File: config.mk
export PLATFORM = ihp-sg13g2
export DESIGN_NAME = filter_coef_ctrl
export DESIGN_NICKNAME = d
export VERILOG_FILES = /design/src/rtl/filter_coef_ctrl.sv
export SDC_FILE = /design/constraint.sdc
export NUM_CORES = 1
export LEC_CHECK = 0
export ABC_AREA = 1
export BUFFER_PORTS_ARGS = -buffer_cell sg13g2_buf_2
export CELL_PAD_IN_SITES_DETAIL_PLACEMENT = 1
export CELL_PAD_IN_SITES_GLOBAL_PLACEMENT = 2
export CORE_MARGIN = 20
export CORE_UTILIZATION = 34
export CTS_CLUSTER_DIAMETER = 150
export DETAILED_ROUTE_END_ITERATION = 12
export PLACE_DENSITY = 0.83
export SYNTH_ARGS = -nofsm -noshare
export SYNTH_HDL_FRONTEND = slang
export SYNTH_SLANG_ARGS = --single-unit
export TNS_END_PERCENT = 1
File: constraint.sdc
create_clock -name clk -period 22.7 [get_ports clk]
set_input_delay 2.27 -clock clk [delete_from_list [all_inputs] [get_ports clk]]
set_output_delay 2.27 -clock clk [all_outputs]
set_load 0.05 [all_outputs]
File: src/rtl/filter_coef_ctrl.sv
// rtl/filter_coef_ctrl.sv - shadow/active coefficient banks for the 5x5 Y-channel filter
// Host writes the shadow bank; a commit is copied to the active bank at the next frame start.
module filter_coef_ctrl #(
  parameter int COEF_WIDTH = 10,
  parameter int ADDR_WIDTH = 5
) (
  input  logic                    clk,
  input  logic                    rst,
  input  logic                    i_vs,
  input  logic                    i_wr_en,
  input  logic [ADDR_WIDTH-1:0]   i_wr_addr,
  input  logic [COEF_WIDTH-1:0]   i_wr_data,
  output logic                    o_wr_ready,
  input  logic                    i_commit,
  input  logic [ADDR_WIDTH-1:0]   i_rd_addr,
  output logic [COEF_WIDTH-1:0]   o_rd_data,
  input  logic                    i_err_clr,
  output logic                    o_err,
  output logic                    o_pending,
  output logic                    o_apply_done,
  output logic                    o_bypass,
  output logic [25*COEF_WIDTH-1:0] o_coef
);

  localparam logic [1:0] S_IDLE  = 2'd0;
  localparam logic [1:0] S_PEND  = 2'd1;
  localparam logic [1:0] S_APPLY = 2'd2;
  localparam logic [ADDR_WIDTH-1:0] BYP_ADDR = ADDR_WIDTH'(25);

  logic [1:0]            state;
  logic                  vs_d;
  logic                  vs_rise;
  logic                  vs_rise_q;
  logic [COEF_WIDTH-1:0] shadow [25];
  logic [COEF_WIDTH-1:0] active [25];
  logic                  shadow_byp;
  logic                  active_byp;
  logic                  in_idle;
  logic                  addr_ok;
  logic                  wr_fire;
  logic                  err_set;
  logic [COEF_WIDTH-1:0] rd_next;

  assign vs_rise = i_vs & ~vs_d;
  assign in_idle = (state == S_IDLE);
  assign addr_ok = (i_wr_addr <= BYP_ADDR);
  assign wr_fire = i_wr_en & in_idle & addr_ok;
  assign err_set = (i_wr_en & (~in_idle | ~addr_ok)) | (i_commit & ~in_idle);

  assign o_wr_ready   = in_idle & ~rst;
  assign o_pending    = (state == S_PEND) | (state == S_APPLY);
  assign o_apply_done = (state == S_APPLY);
  assign o_bypass     = active_byp;

  for (genvar g = 0; g < 25; g++) begin : g_pack
    assign o_coef[g*COEF_WIDTH +: COEF_WIDTH] = active[g];
  end

  // Edge qualified only while pending, so a rise coinciding with the commit is ignored.
  always_ff @(posedge clk or posedge rst) begin
    if (rst) begin
      state     <= S_IDLE;
      vs_d      <= 1'b0;
      vs_rise_q <= 1'b0;
    end else begin
      vs_d      <= i_vs;
      vs_rise_q <= vs_rise & (state == S_PEND);
      case (state)
        S_IDLE:  if (i_commit) state <= S_PEND;
        S_PEND:  if (vs_rise_q) state <= S_APPLY;
        S_APPLY: state <= S_IDLE;
        default: state <= S_IDLE;
      endcase
    end
  end

  always_ff @(posedge clk or posedge rst) begin
    if (rst) begin
      for (int i = 0; i < 25; i++) begin
        shadow[i] <= '0;
        active[i] <= '0;
      end
      shadow_byp <= 1'b1;
      active_byp <= 1'b1;
    end else begin
      if (wr_fire) begin
        if (i_wr_addr == BYP_ADDR) shadow_byp <= i_wr_data[0];
        else                       shadow[i_wr_addr] <= i_wr_data;
      end
      if (state == S_APPLY) begin
        for (int i = 0; i < 25; i++) active[i] <= shadow[i];
        active_byp <= shadow_byp;
      end
    end
  end

  always_comb begin
    rd_next = '0;
    if (i_rd_addr < BYP_ADDR)       rd_next = shadow[i_rd_addr];
    else if (i_rd_addr == BYP_ADDR) rd_next = {{(COEF_WIDTH-1){1'b0}}, shadow_byp};
  end

  always_ff @(posedge clk or posedge rst) begin
    if (rst) begin
      o_rd_data <= '0;
      o_err     <= 1'b0;
    end else begin
      o_rd_data <= rd_next;
      if (err_set)        o_err <= 1'b1;
      else if (i_err_clr) o_err <= 1'b0;
    end
  end

endmodule
# After elaboration in Yosys (flattened, before gate mapping)

Cells that the tools add are included.

Bitwise operators: 17
Reduce and logical (&&, ||, !) cells: 6
Magnitude comparators: 5
Equal/unequal tests: 6
Mux-type cells: 13

Operator list:

| kind                                                     | number |
|---|---|
| bitwise mux 250 bit                                      | 1 |
| binary-select mux 10 bit (select 5 bit)                  | 1 |
| demux 10 bit (select 5 bit)                              | 1 |
| two-way mux 10 bit                                       | 4 |
| greater-or-equal comparator 6 bit, second input constant | 2 |
| NOT 5 -> 6 bit                                           | 2 |
| equality test 5 bit, second input constant               | 2 |
| bitwise AND 1 bit                                        | 7 |
| < comparator 6 x 1 -> 1 bit, second input constant       | 1 |
| AND reduction 2 bit                                      | 3 |
| less-or-equal comparator 5 bit, second input constant    | 1 |
| < comparator 5 bit, second input constant                | 1 |
| NOT 1 bit                                                | 5 |
| two-way mux 2 bit                                        | 2 |
| != test 2 bit, second input constant                     | 2 |
| case mux 2 bit (2 select lines)                          | 1 |
| two-way mux 1 bit                                        | 3 |
| bitwise OR 1 bit                                         | 3 |
| equality test 2 x 1 -> 1 bit, second input constant      | 1 |
| equality test 2 bit, second input constant               | 1 |
| zero test 2 bit                                          | 1 |
| nonzero test 2 bit                                       | 1 |
| logical AND 1 bit                                        | 1 |

Input bits: 26
Output and inout port bits: 265
Register bits after elaboration: 517
Logic and storage cells: 104

# Longest topological paths before layout

Gate-level depths: netlist of run 1.

Depth after elaboration: 6
Depth in mapped cells: 12
Mapped depth without buffers: 9

# Least setup slack after synthesis of run 1

Ideal clock, no wire load.

Kind: input to output
From: input rst
To: output o_wr_ready
Data required time: 20.430 ns
Buffers on the path: 0
Path slack: 17.842 ns
Stages: 1
Arrival time: 2.588 ns
Path through: nor2_1

Longest elaborated chain between the ends: 2

RTL lines:

| what              | line | RTL |
|---|---|---|
| from (decl)       | 8    | `input logic rst,` |
| NOT 1 bit         | 50   | `assign o_wr_ready = in_idle & ~rst;` |
| bitwise AND 1 bit | 50   |  |
| to (decl)         | 13   | `output logic o_wr_ready,` |

Every way passes these cells.

# Worst setup path in the final report of run 1

Same ends and word-level chain as after synthesis.

==> metrics, run 1 <==
Setup crit end kind output pin; Port Buffer Count 290; Switch Pwr 969.5 uW; Area Overhead vs Synth 15.83%; Max Cap Violations 0; row count 92; Worst Max-Slew Pin Slew 0.6920 ns; RSZ-0062 raised after global routing false; routed via count 17,660; CTS Hold Bufs 0; sw frac ~28%; Slew HR between 70% and 80%; setup slack after layout between 15 and 20 ns; syn_nets 2,304; Max IR drop VDD 1464 uV; Worst Setup Path Type in -> out; DR DRC count 0; Mapped Avg Cell Area 18.46 um2; DP Wirelength 87,700 um; largest net degree at the start of global routing 17; WP data arrival 2.54 ns; Startpoint Class input pin; GR Overflow Total 0; slowest stage cell, crit path buf_2; CTS Sinks between 500 and 600; share of cells above drive strength 1 18.19%; post-route clock period utilization 21.21%; initial drt markers 751; WL per Instance 39.46 um; fmax 207.7 MHz; post-CTS setup buffers 0; CP Cell Sequence buf_2 > nor2_1 > buf_2; Worst Path Max Fanout 2; register area share after synthesis 60.22%; Layout Nets 2,783; Routed Antenna Nets 0; Clk pwr share approximately a quarter; first-pass GRT wire length roughly 160,000 um; worst hold path class reg -> reg; Num CTS Buffers 82; clk_skew 0.01031 ns; Tmin final 4.814 ns; synth unique cells 22; Int Power 2488 uW; Final Hold Fails 0; H-tree levels 4; PD cells about 70 nW/um2; Place WS 17.88 ns; PnR Total Power 3462 uW; CTS root buffer buf_16; CP most frequent cell buf_2; failing checks fanout limit; Setup TNS Final 0 ns; io pins 291; core area 122,200 um2; GRT Resource Usage Total 9.140%; Ys Warns 1; Mapped Cells between 2,000 and 2,500; initial antenna violation count 0; Leak 4.674 uW; Resized cells post-CTS 0; final wirelength 109,300 um; vias in the first global route 19,090; synthesis-stage register bit count 517; combinational power share 22.4%; max-fanout violation count 1; Setup-failing EPs final 0; synthesized area 42,060 um2; outcome finished with violations; slowest stage delay, CP between 0.15 and 0.2 ns; vias per cell about 6.4; Die Y 391.7 um; Final Wtd Congestion 0.5273; DIE WIDTH 391.7 um; max-slew violations 0; CTS tree done; Max clock buf depth 3; antenna cells 0; Initial Utilization 34.42%; Die ar. about 150,000 um2; clk slew on worst S/H paths roughly 0.03 ns; drt pass-1 iters 5; tap cells 0; sequential share of power 51.1%; Worst EP required around 20 ns; worst skew pair latency 0.34 ns
registers in the layout, indices dropped and copies added (netlist names):
signal,flops
vs_rise_q,1
o_coef,250
vs_d,1
shadow,250
o_rd_data,10
shadow_byp,1
o_bypass,1
o_err,1
state,2
power groups by stage:
stage               registers [uW]  logic, uW  clock network [uW]
finish                        1770        775                 919
floorplan                     2070        226                   0
global route                  1800        835                 955
detailed placement            1780        787                   0
CTS                           1770        790                 921
global placement              1770        771                   0
routing by layer:
metal / track usage, % / vias to the layer above / wire [um]
Metal3: 15.64 / 193 / 51790
Metal5: 0 / - / 0
Metal4: 0.08175 / 0 / 1495
Metal2: 21.37 / 8599 / 56050
Metal1: - / 8866 / -
cell type report:
cell class              instances  area [um2]
fillers                      8191       73470
inverters                     149       834.6
multi-input cells            1418       13330
repair buffers                589        4801
clock buffers                  98        4424
flip-flops and latches        517       25330
critical path: cells and delay by family:
family | cells | cell delay, ns
AND/OR/NAND/NOR | 1 | 0.06
buffers and inverters | 2 | 0.22
cell usage after synthesis:
library cell | instances | area, um2
buf_4 | 22 | 319.3
mux2_1 | 135 | 2449
nand3_1 | 121 | 1098
nand2_1 | 350 | 2540
nor3_1 | 13 | 117.9
a22oi_1 | 1 | 10.85
nand2_2 | 103 | 1121
a21oi_2 | 1 | 14.52
inv_4 | 3 | 32.66
dfrbpq_1 | 517 | 25330
buf_16 | 6 | 272.2
buf_8 | 40 | 943.5
inv_1 | 142 | 772.9
nand2b_1 | 4 | 36.29
buf_1 | 61 | 442.7
inv_2 | 4 | 29.03
a21oi_1 | 176 | 1597
o21ai_1 | 309 | 2803
nor2b_1 | 20 | 181.4
nor2_1 | 180 | 1306
buf_2 | 65 | 589.7
nor2_2 | 5 | 54.43
final timing paths:
check | to | startpoint | depth (start not counted) | slack (ns)
max in group asynchronous | o_coef[200] | rst | 10 | 18.61
min in group asynchronous | vs_rise_q | rst | 2 | 2.32
worst max-delay path | o_wr_ready | rst | 3 | 17.89
worst min-delay path | vs_rise_q | vs_d | 1 | 0.24
worst max register to register | o_coef[157] | state[1] | 12 | 19.99
worst min register to register | vs_rise_q | vs_d | 1 | 0.24
cell usage in the layout, fill, tap and decap left out:
cell,count
nand3_1,121
o21ai_1,309
nor3_1,13
nor2b_1,20
nor2_1,180
a21oi_2,1
inv_1,142
buf_2,290
buf_16,97
inv_2,4
dfrbpq_1,517
buf_8,1
nand2_1,350
a22oi_1,1
buf_1,299
nand2b_1,4
mux2_1,135
inv_4,3
nand2_2,103
nor2_2,5
a21oi_1,176
through the flow:
step | area (um2) | hold slack (ns) | utilization (%) | cells
after floorplan | 42060 | 0.2220 | - | 2278
after global placement | 44290 | 0.2290 | 36.25 | 2673
after detailed placement | 44290 | 0.2387 | 36.25 | 2673
after CTS | 48720 | 0.2458 | 39.87 | 2771
after global routing | 48720 | 0.2606 | 39.87 | 2771
final | 48720 | 0.2418 | 39.87 | 2771
kinds of logic after synthesis:
family	synth area share, %
mux	5.824
compound gates	10.52
flops	60.22
simple gates	15.35
buf+inv	8.089
Note: power is estimated with default switching activity, not from simulation.
==> run 2: changes to the inputs <==
==> constraint.sdc (replaced) <==
create_clock -name clk -period 4.55 [get_ports clk]
set_input_delay 0.455 -clock clk [delete_from_list [all_inputs] [get_ports clk]]
set_output_delay 0.455 -clock clk [all_outputs]
set_load 0.05 [all_outputs]
==> metrics, run 2 (synthesis results as in run 1) <==
Layout Nets 2,781 (-0.072%); clk_skew 0.01644 ns (+0.006126 ns); Int Power 12,410 uW (+400%); Switch Pwr 4904 uW (+410%); DR DRC count 0 (unchanged); worst hold path class in -> reg; WL per Instance 40.69 um (+3.1%); CTS Hold Bufs 0 (unchanged); Worst EP required 4.76 ns (-15.67 ns); WP data arrival 2.46 ns (-0.08 ns); failing checks fanout limit; max-slew violations 0 (unchanged); vias in the first global route 19,180 (+0.43%); initial drt markers 810 (+7.9%); CP bufs+invs 6 (+4); CP delay by family, top buffers and inverters; Metal3 wire len 53,490 um (+3.3%); outcome finished with violations; sequential share of power 51.0% (about the same); antenna cells 0 (unchanged); Slew HR 75.91% (+3.5 points); Die Y 391.7 um (unchanged); row count 92 (unchanged); sw frac 28.32% (+0.31 points); GRT Resource Usage Total 9.388% (+0.25 points); Routed Antenna Nets 0 (unchanged); post-route clock period utilization between 40% and 50%; DR WL Metal4 1552 um (+3.8%); Placed Cells incl. Taps 2,671 (-0.075%); Tmin final around 2.2 ns; PnR Total Power 17,320 uW (+400%); PD cells 355.6 nW/um2 (+400%); Num CTS Buffers 82 (unchanged); DP Wirelength 90,180 um (+2.8%); Resized cells post-CTS 0 (unchanged); max-fanout violation count 1 (unchanged); Final Non-Filler Cells 2,769 (-0.072%); slowest stage cell, crit path nor2_1; largest net degree at the start of global routing 17 (unchanged); wl on Metal2 57,510 um (+2.6%); Setup crit end kind flip-flop; drt pass-1 iters 5 (unchanged); H-tree levels 4 (unchanged); CTS tree done; Worst Max-Slew Pin Slew 0.6041 ns (-0.08793 ns); final wirelength 112,700 um (+3.0%); CTS Sinks 517 (unchanged); Setup-failing EPs final 0 (unchanged); combinational power share 22.5% (about the same); initial antenna violation count 0 (unchanged); clk slew on worst S/H paths 0.02 ns (about the same); Area Overhead vs Synth 15.81% (about the same); DIE WIDTH 391.7 um (unchanged); io pins 291 (unchanged); Place WS 2.216 ns (-15.67 ns); slowest stage delay, CP 0.46 ns (+0.30 ns); first-pass GRT wire length 161,700 um (+2.6%); Final Wtd Congestion 0.5373 (+1.9%); Final Hold Fails 0 (unchanged); Clk pwr share 26.5% (about the same); CTS root buffer buf_16; Max Cap Violations 0 (unchanged); Max clock buf depth 3 (unchanged); most common cell after layout, fill and taps aside dfrbpq_1; RSZ-0062 raised after global routing false; Setup TNS Final 0 ns (unchanged); Port Buffer Count 290 (unchanged); tap cells 0 (unchanged); most frequent cells in the layout 517 x dfrbpq_1, 350 x nand2_1, 309 x o21ai_1; post-CTS setup buffers 0 (unchanged); Startpoint Class flip-flop; Worst Setup Path Type reg -> reg; Worst Path Max Fanout 8 (+6); core area 122,200 um2 (unchanged); Initial Utilization 34.42% (unchanged); CP most frequent cell buf_1; Final Util 39.87% (about the same); Die ar. 153,400 um2 (unchanged); Leak 4.666 uW (-0.19%); vias per cell 6.491 (+1.9%); Max IR drop VDD 5034 uV (+240%); worst skew pair latency 0.34 ns (about the same); fillcell total 8,208 (+0.21%); GR Overflow Total 0 (unchanged); routed via count 17,970 (+1.8%); CP Cell Sequence inv_4 > nor2_1 > buf_1 > buf_1 > buf_1 > buf_1 > buf_1 > mux2_1; fmax 444.4 MHz; setup slack after layout 2.300 ns (-15.59 ns); share of cells above drive strength 1 18.31% (+0.12 points)
run 2: changes by cell type in the layout (fill, tap and decap cells not counted), sizes merged:
cell  delta
buf      -2
run 2: layer usage:
layer | track usage [%] | share of wire, % | up-vias
Metal4 | 0 | 1.4 | 12
Metal5 | 0 | 0.099 | -
Metal1 | - | - | 8866
Metal2 | 22.07 | 51 | 8859
Metal3 | 16.03 | 47 | 236
run 2: power by group through the flow:
stage | clock (uW) | sequential (uW) | combinational [uW]
2_1_floorplan | 0 | 10200 | 1130
3_3_place_gp | 0 | 8860 | 3860
3_5_place_dp | 0 | 8890 | 3930
4_1_cts | 4610 | 8860 | 3960
5_1_grt | 4780 | 8970 | 4180
6_report | 4590 | 8840 | 3890
run 2: path summary, 6_finish.rpt:
check	cells past startpoint	slack (ns)	from	endpoint
min in group asynchronous	2	0.40	rst	shadow[241]
max in group asynchronous	7	2.90	rst	shadow[71]
max	8	2.30	state[1]	o_coef[229]
max reg2reg	8	2.30	state[1]	o_coef[229]
min	1	0.21	i_vs	vs_d
min reg2reg	1	0.24	vs_d	vs_rise_q
run 2: final cells by class:
type	count	area (um2)	area share (%)
Inverter	149	840.1	1.725
Timing Repair Buffer	587	4790	9.834
Sequential cell	517	25330	51.99
Clock buffer	98	4424	9.081
Multi-Input combinational cell	1418	13330	27.37
run 2: metrics by stage:
stage	area (um2)	hold slack, ns
global placement	44290	0.2273
finish	48710	0.2135
global route	48710	0.1307
CTS	48710	0.1452
floorplan	42070	0.2220
detailed placement	44290	0.2343
==> run 3: changes to the inputs <==
==> constraint.sdc (replaced) <==
create_clock -name clk -period 2.3 [get_ports clk]
set_input_delay 0.23 -clock clk [delete_from_list [all_inputs] [get_ports clk]]
set_output_delay 0.23 -clock clk [all_outputs]
set_load 0.05 [all_outputs]
==> metrics, run 3 (synthesis results as in run 1) <==
slowest stage delay, CP 0.20 ns (-0.26 ns); first-pass GRT wire length 164,300 um (+1.6%); Final Wtd Congestion 0.5325 (-0.89%); antenna cells 0 (unchanged); R2R Setup Slk 0.57 ns (-1.73 ns); Setup crit end kind flip-flop; most common cell after layout, fill and taps aside dfrbpq_1; initial antenna violation count 0 (unchanged); Leak 4.637 uW (-0.62%); CP Cell Sequence inv_4 > nand2_2 > nor2_2 > nand2_2 > nor2_2 > buf_2 > nand3_1 > buf_1 > buf_2 > buf_1 > o21ai_1; Max IR drop VDD 10,930 uV (+120%); Setup-failing EPs final 0 (unchanged); final wirelength 114,800 um (+1.9%); WL per Instance 40.66 um (about the same); Final Util 40.31% (+0.45 points); post-route clock period utilization 75.05% (+26 points); CP delay by family, top buffers and inverters; Setup TNS Final 0 ns (unchanged); row count 92 (unchanged); CTS tree done; Startpoint Class flip-flop; slowest stage cell, crit path buf_1; Port Buffer Count 290 (unchanged); WP depth 11 (+3); fmax 579.3 MHz (+30%); clk_skew 0.02280 ns (+0.006361 ns); hold_ws 0.09936 ns (-0.1141 ns); GR Overflow Total 0 (unchanged); fillcell total 8,168 (-0.49%); Worst Setup Path Type reg -> reg; PD cells 696.0 nW/um2 (+96%); Placed Cells incl. Taps 2,725 (+2.0%); CP Launch Point state[1]; Layout Nets 2,836 (+2.0%); Metal3 wire len 53,580 um (+0.16%); CTS Sinks 517 (unchanged); Resized cells post-CTS 0 (unchanged); Die ar. 153,400 um2 (unchanged); R2R depth 11 (+3); Routed Antenna Nets 0 (unchanged); CP bufs+invs 5 (-1); max layer used Metal4; vias per cell 6.443 (-0.74%); initial drt markers 964 (+19%); Tmin final 1.726 ns (-0.5238 ns); Worst Max-Slew Pin Slew 0.4864 ns (-0.1176 ns); vias in the first global route 19,370 (+1.0%); tap cells 0 (unchanged); Area Overhead vs Synth 17.12%; most frequent cells in the layout 517 x dfrbpq_1, 350 x nand2_1, 316 x buf_1; FF-to-FF End shadow[113]; Die Y 391.7 um (unchanged); GRT Resource Usage Total 9.589% (+0.20 points); clk slew on worst S/H paths 0.03 ns (about the same); outcome finished with violations; routed via count 18,190 (+1.2%); Setup crit end shadow[113]; max-slew violations 0 (unchanged); Final Non-Filler Cells 2,824 (+2.0%); Slew HR 80.60% (+4.7 points); DR WL Metal4 2217 um (+43%); core area 122,200 um2 (unchanged); RSZ-0062 raised after global routing false; Max Cap Violations 0 (unchanged); Worst Path Max Fanout 8 (unchanged); r2r startpoint state[1]; PnR Total Power 34,290 uW (+98%); CTS root buffer buf_16; DR DRC count 0 (unchanged); DP Wirelength 91,960 um (+2.0%); Max clock buf depth 3 (unchanged); io pins 291 (unchanged); share of cells above drive strength 1 19.12% (+0.81 points); worst skew pair latency 0.35 ns (about the same); Worst EP required 2.49 ns (-2.27 ns); failing checks fanout limit; largest net degree at the start of global routing 17 (unchanged); Final Hold Fails 0 (unchanged); worst hold path class in -> reg; max-fanout violation count 1 (unchanged); wl on Metal2 59,020 um (+2.6%); Initial Utilization 34.42% (unchanged); WP data arrival 1.92 ns (-0.54 ns); Num CTS Buffers 82 (unchanged); drt pass-1 iters 4 (-1); DIE WIDTH 391.7 um (unchanged); H-tree levels 4 (unchanged)
run 3: cell count changes in the layout (fill, tap and decap cells not counted), sizes merged:
cell	previous run	this run
buf	685	739
dlygate4sd3	0	1
run 3: layout make-up:
cell class | count | area, um2 | area share (%)
Timing Repair Buffer | 642 | 5331 | 10.82
Multi-Input combinational cell | 1418 | 13330 | 27.06
Sequential cell | 517 | 25330 | 51.42
Inverter | 149 | 847.3 | 1.720
Clock buffer | 98 | 4424 | 8.980
run 3: report_power, final:
| group | switching [uW] | internal (uW) |
|---|---|---|
| Clock | 2900 | 6150 |
| Sequential | 1370 | 16100 |
| Combinational | 5440 | 2290 |
run 3: worst min path at each step:
stage | start | end | slack (ns) | cells past startpoint
6_report | i_commit | state[0] | 0.1 | 3
3_3_place_gp | vs_d | vs_rise_q | 0.23 | 1
2_1_floorplan | vs_d | vs_rise_q | 0.22 | 1
4_1_cts | i_commit | state[0] | 0.04 | 3
5_1_grt | i_commit | state[0] | 0.05 | 3
3_5_place_dp | vs_d | vs_rise_q | 0.23 | 1
run 3: worst min-delay path, cell delays in order:
cell and delay [ns]:
buf_2 0.07, inv_1 0.03, o21ai_1 0.06
run 3: metal layers:
layer | vias up | track usage [%]
Metal5 | - | 0
Metal4 | 0 | 0.1117
Metal3 | 315 | 16.12
Metal2 | 8914 | 22.75
Metal1 | 8965 | -
run 3: stage by stage:
| stage | area, um2 | worst slack [ns] |
|---|---|---|
| finish | 49260 | 0.5738 |
| global route | 49260 | 0.4620 |
| CTS | 49260 | 0.5765 |
| detailed placement | 44820 | 0.4707 |
| global placement | 44820 | 0.4766 |
| floorplan | 42070 | 0.7261 |
run 3: repair_timing:
item	in CTS	in global routing
setup buffers	0	0
hold endpoints to repair	2	0
hold buffers	1	0
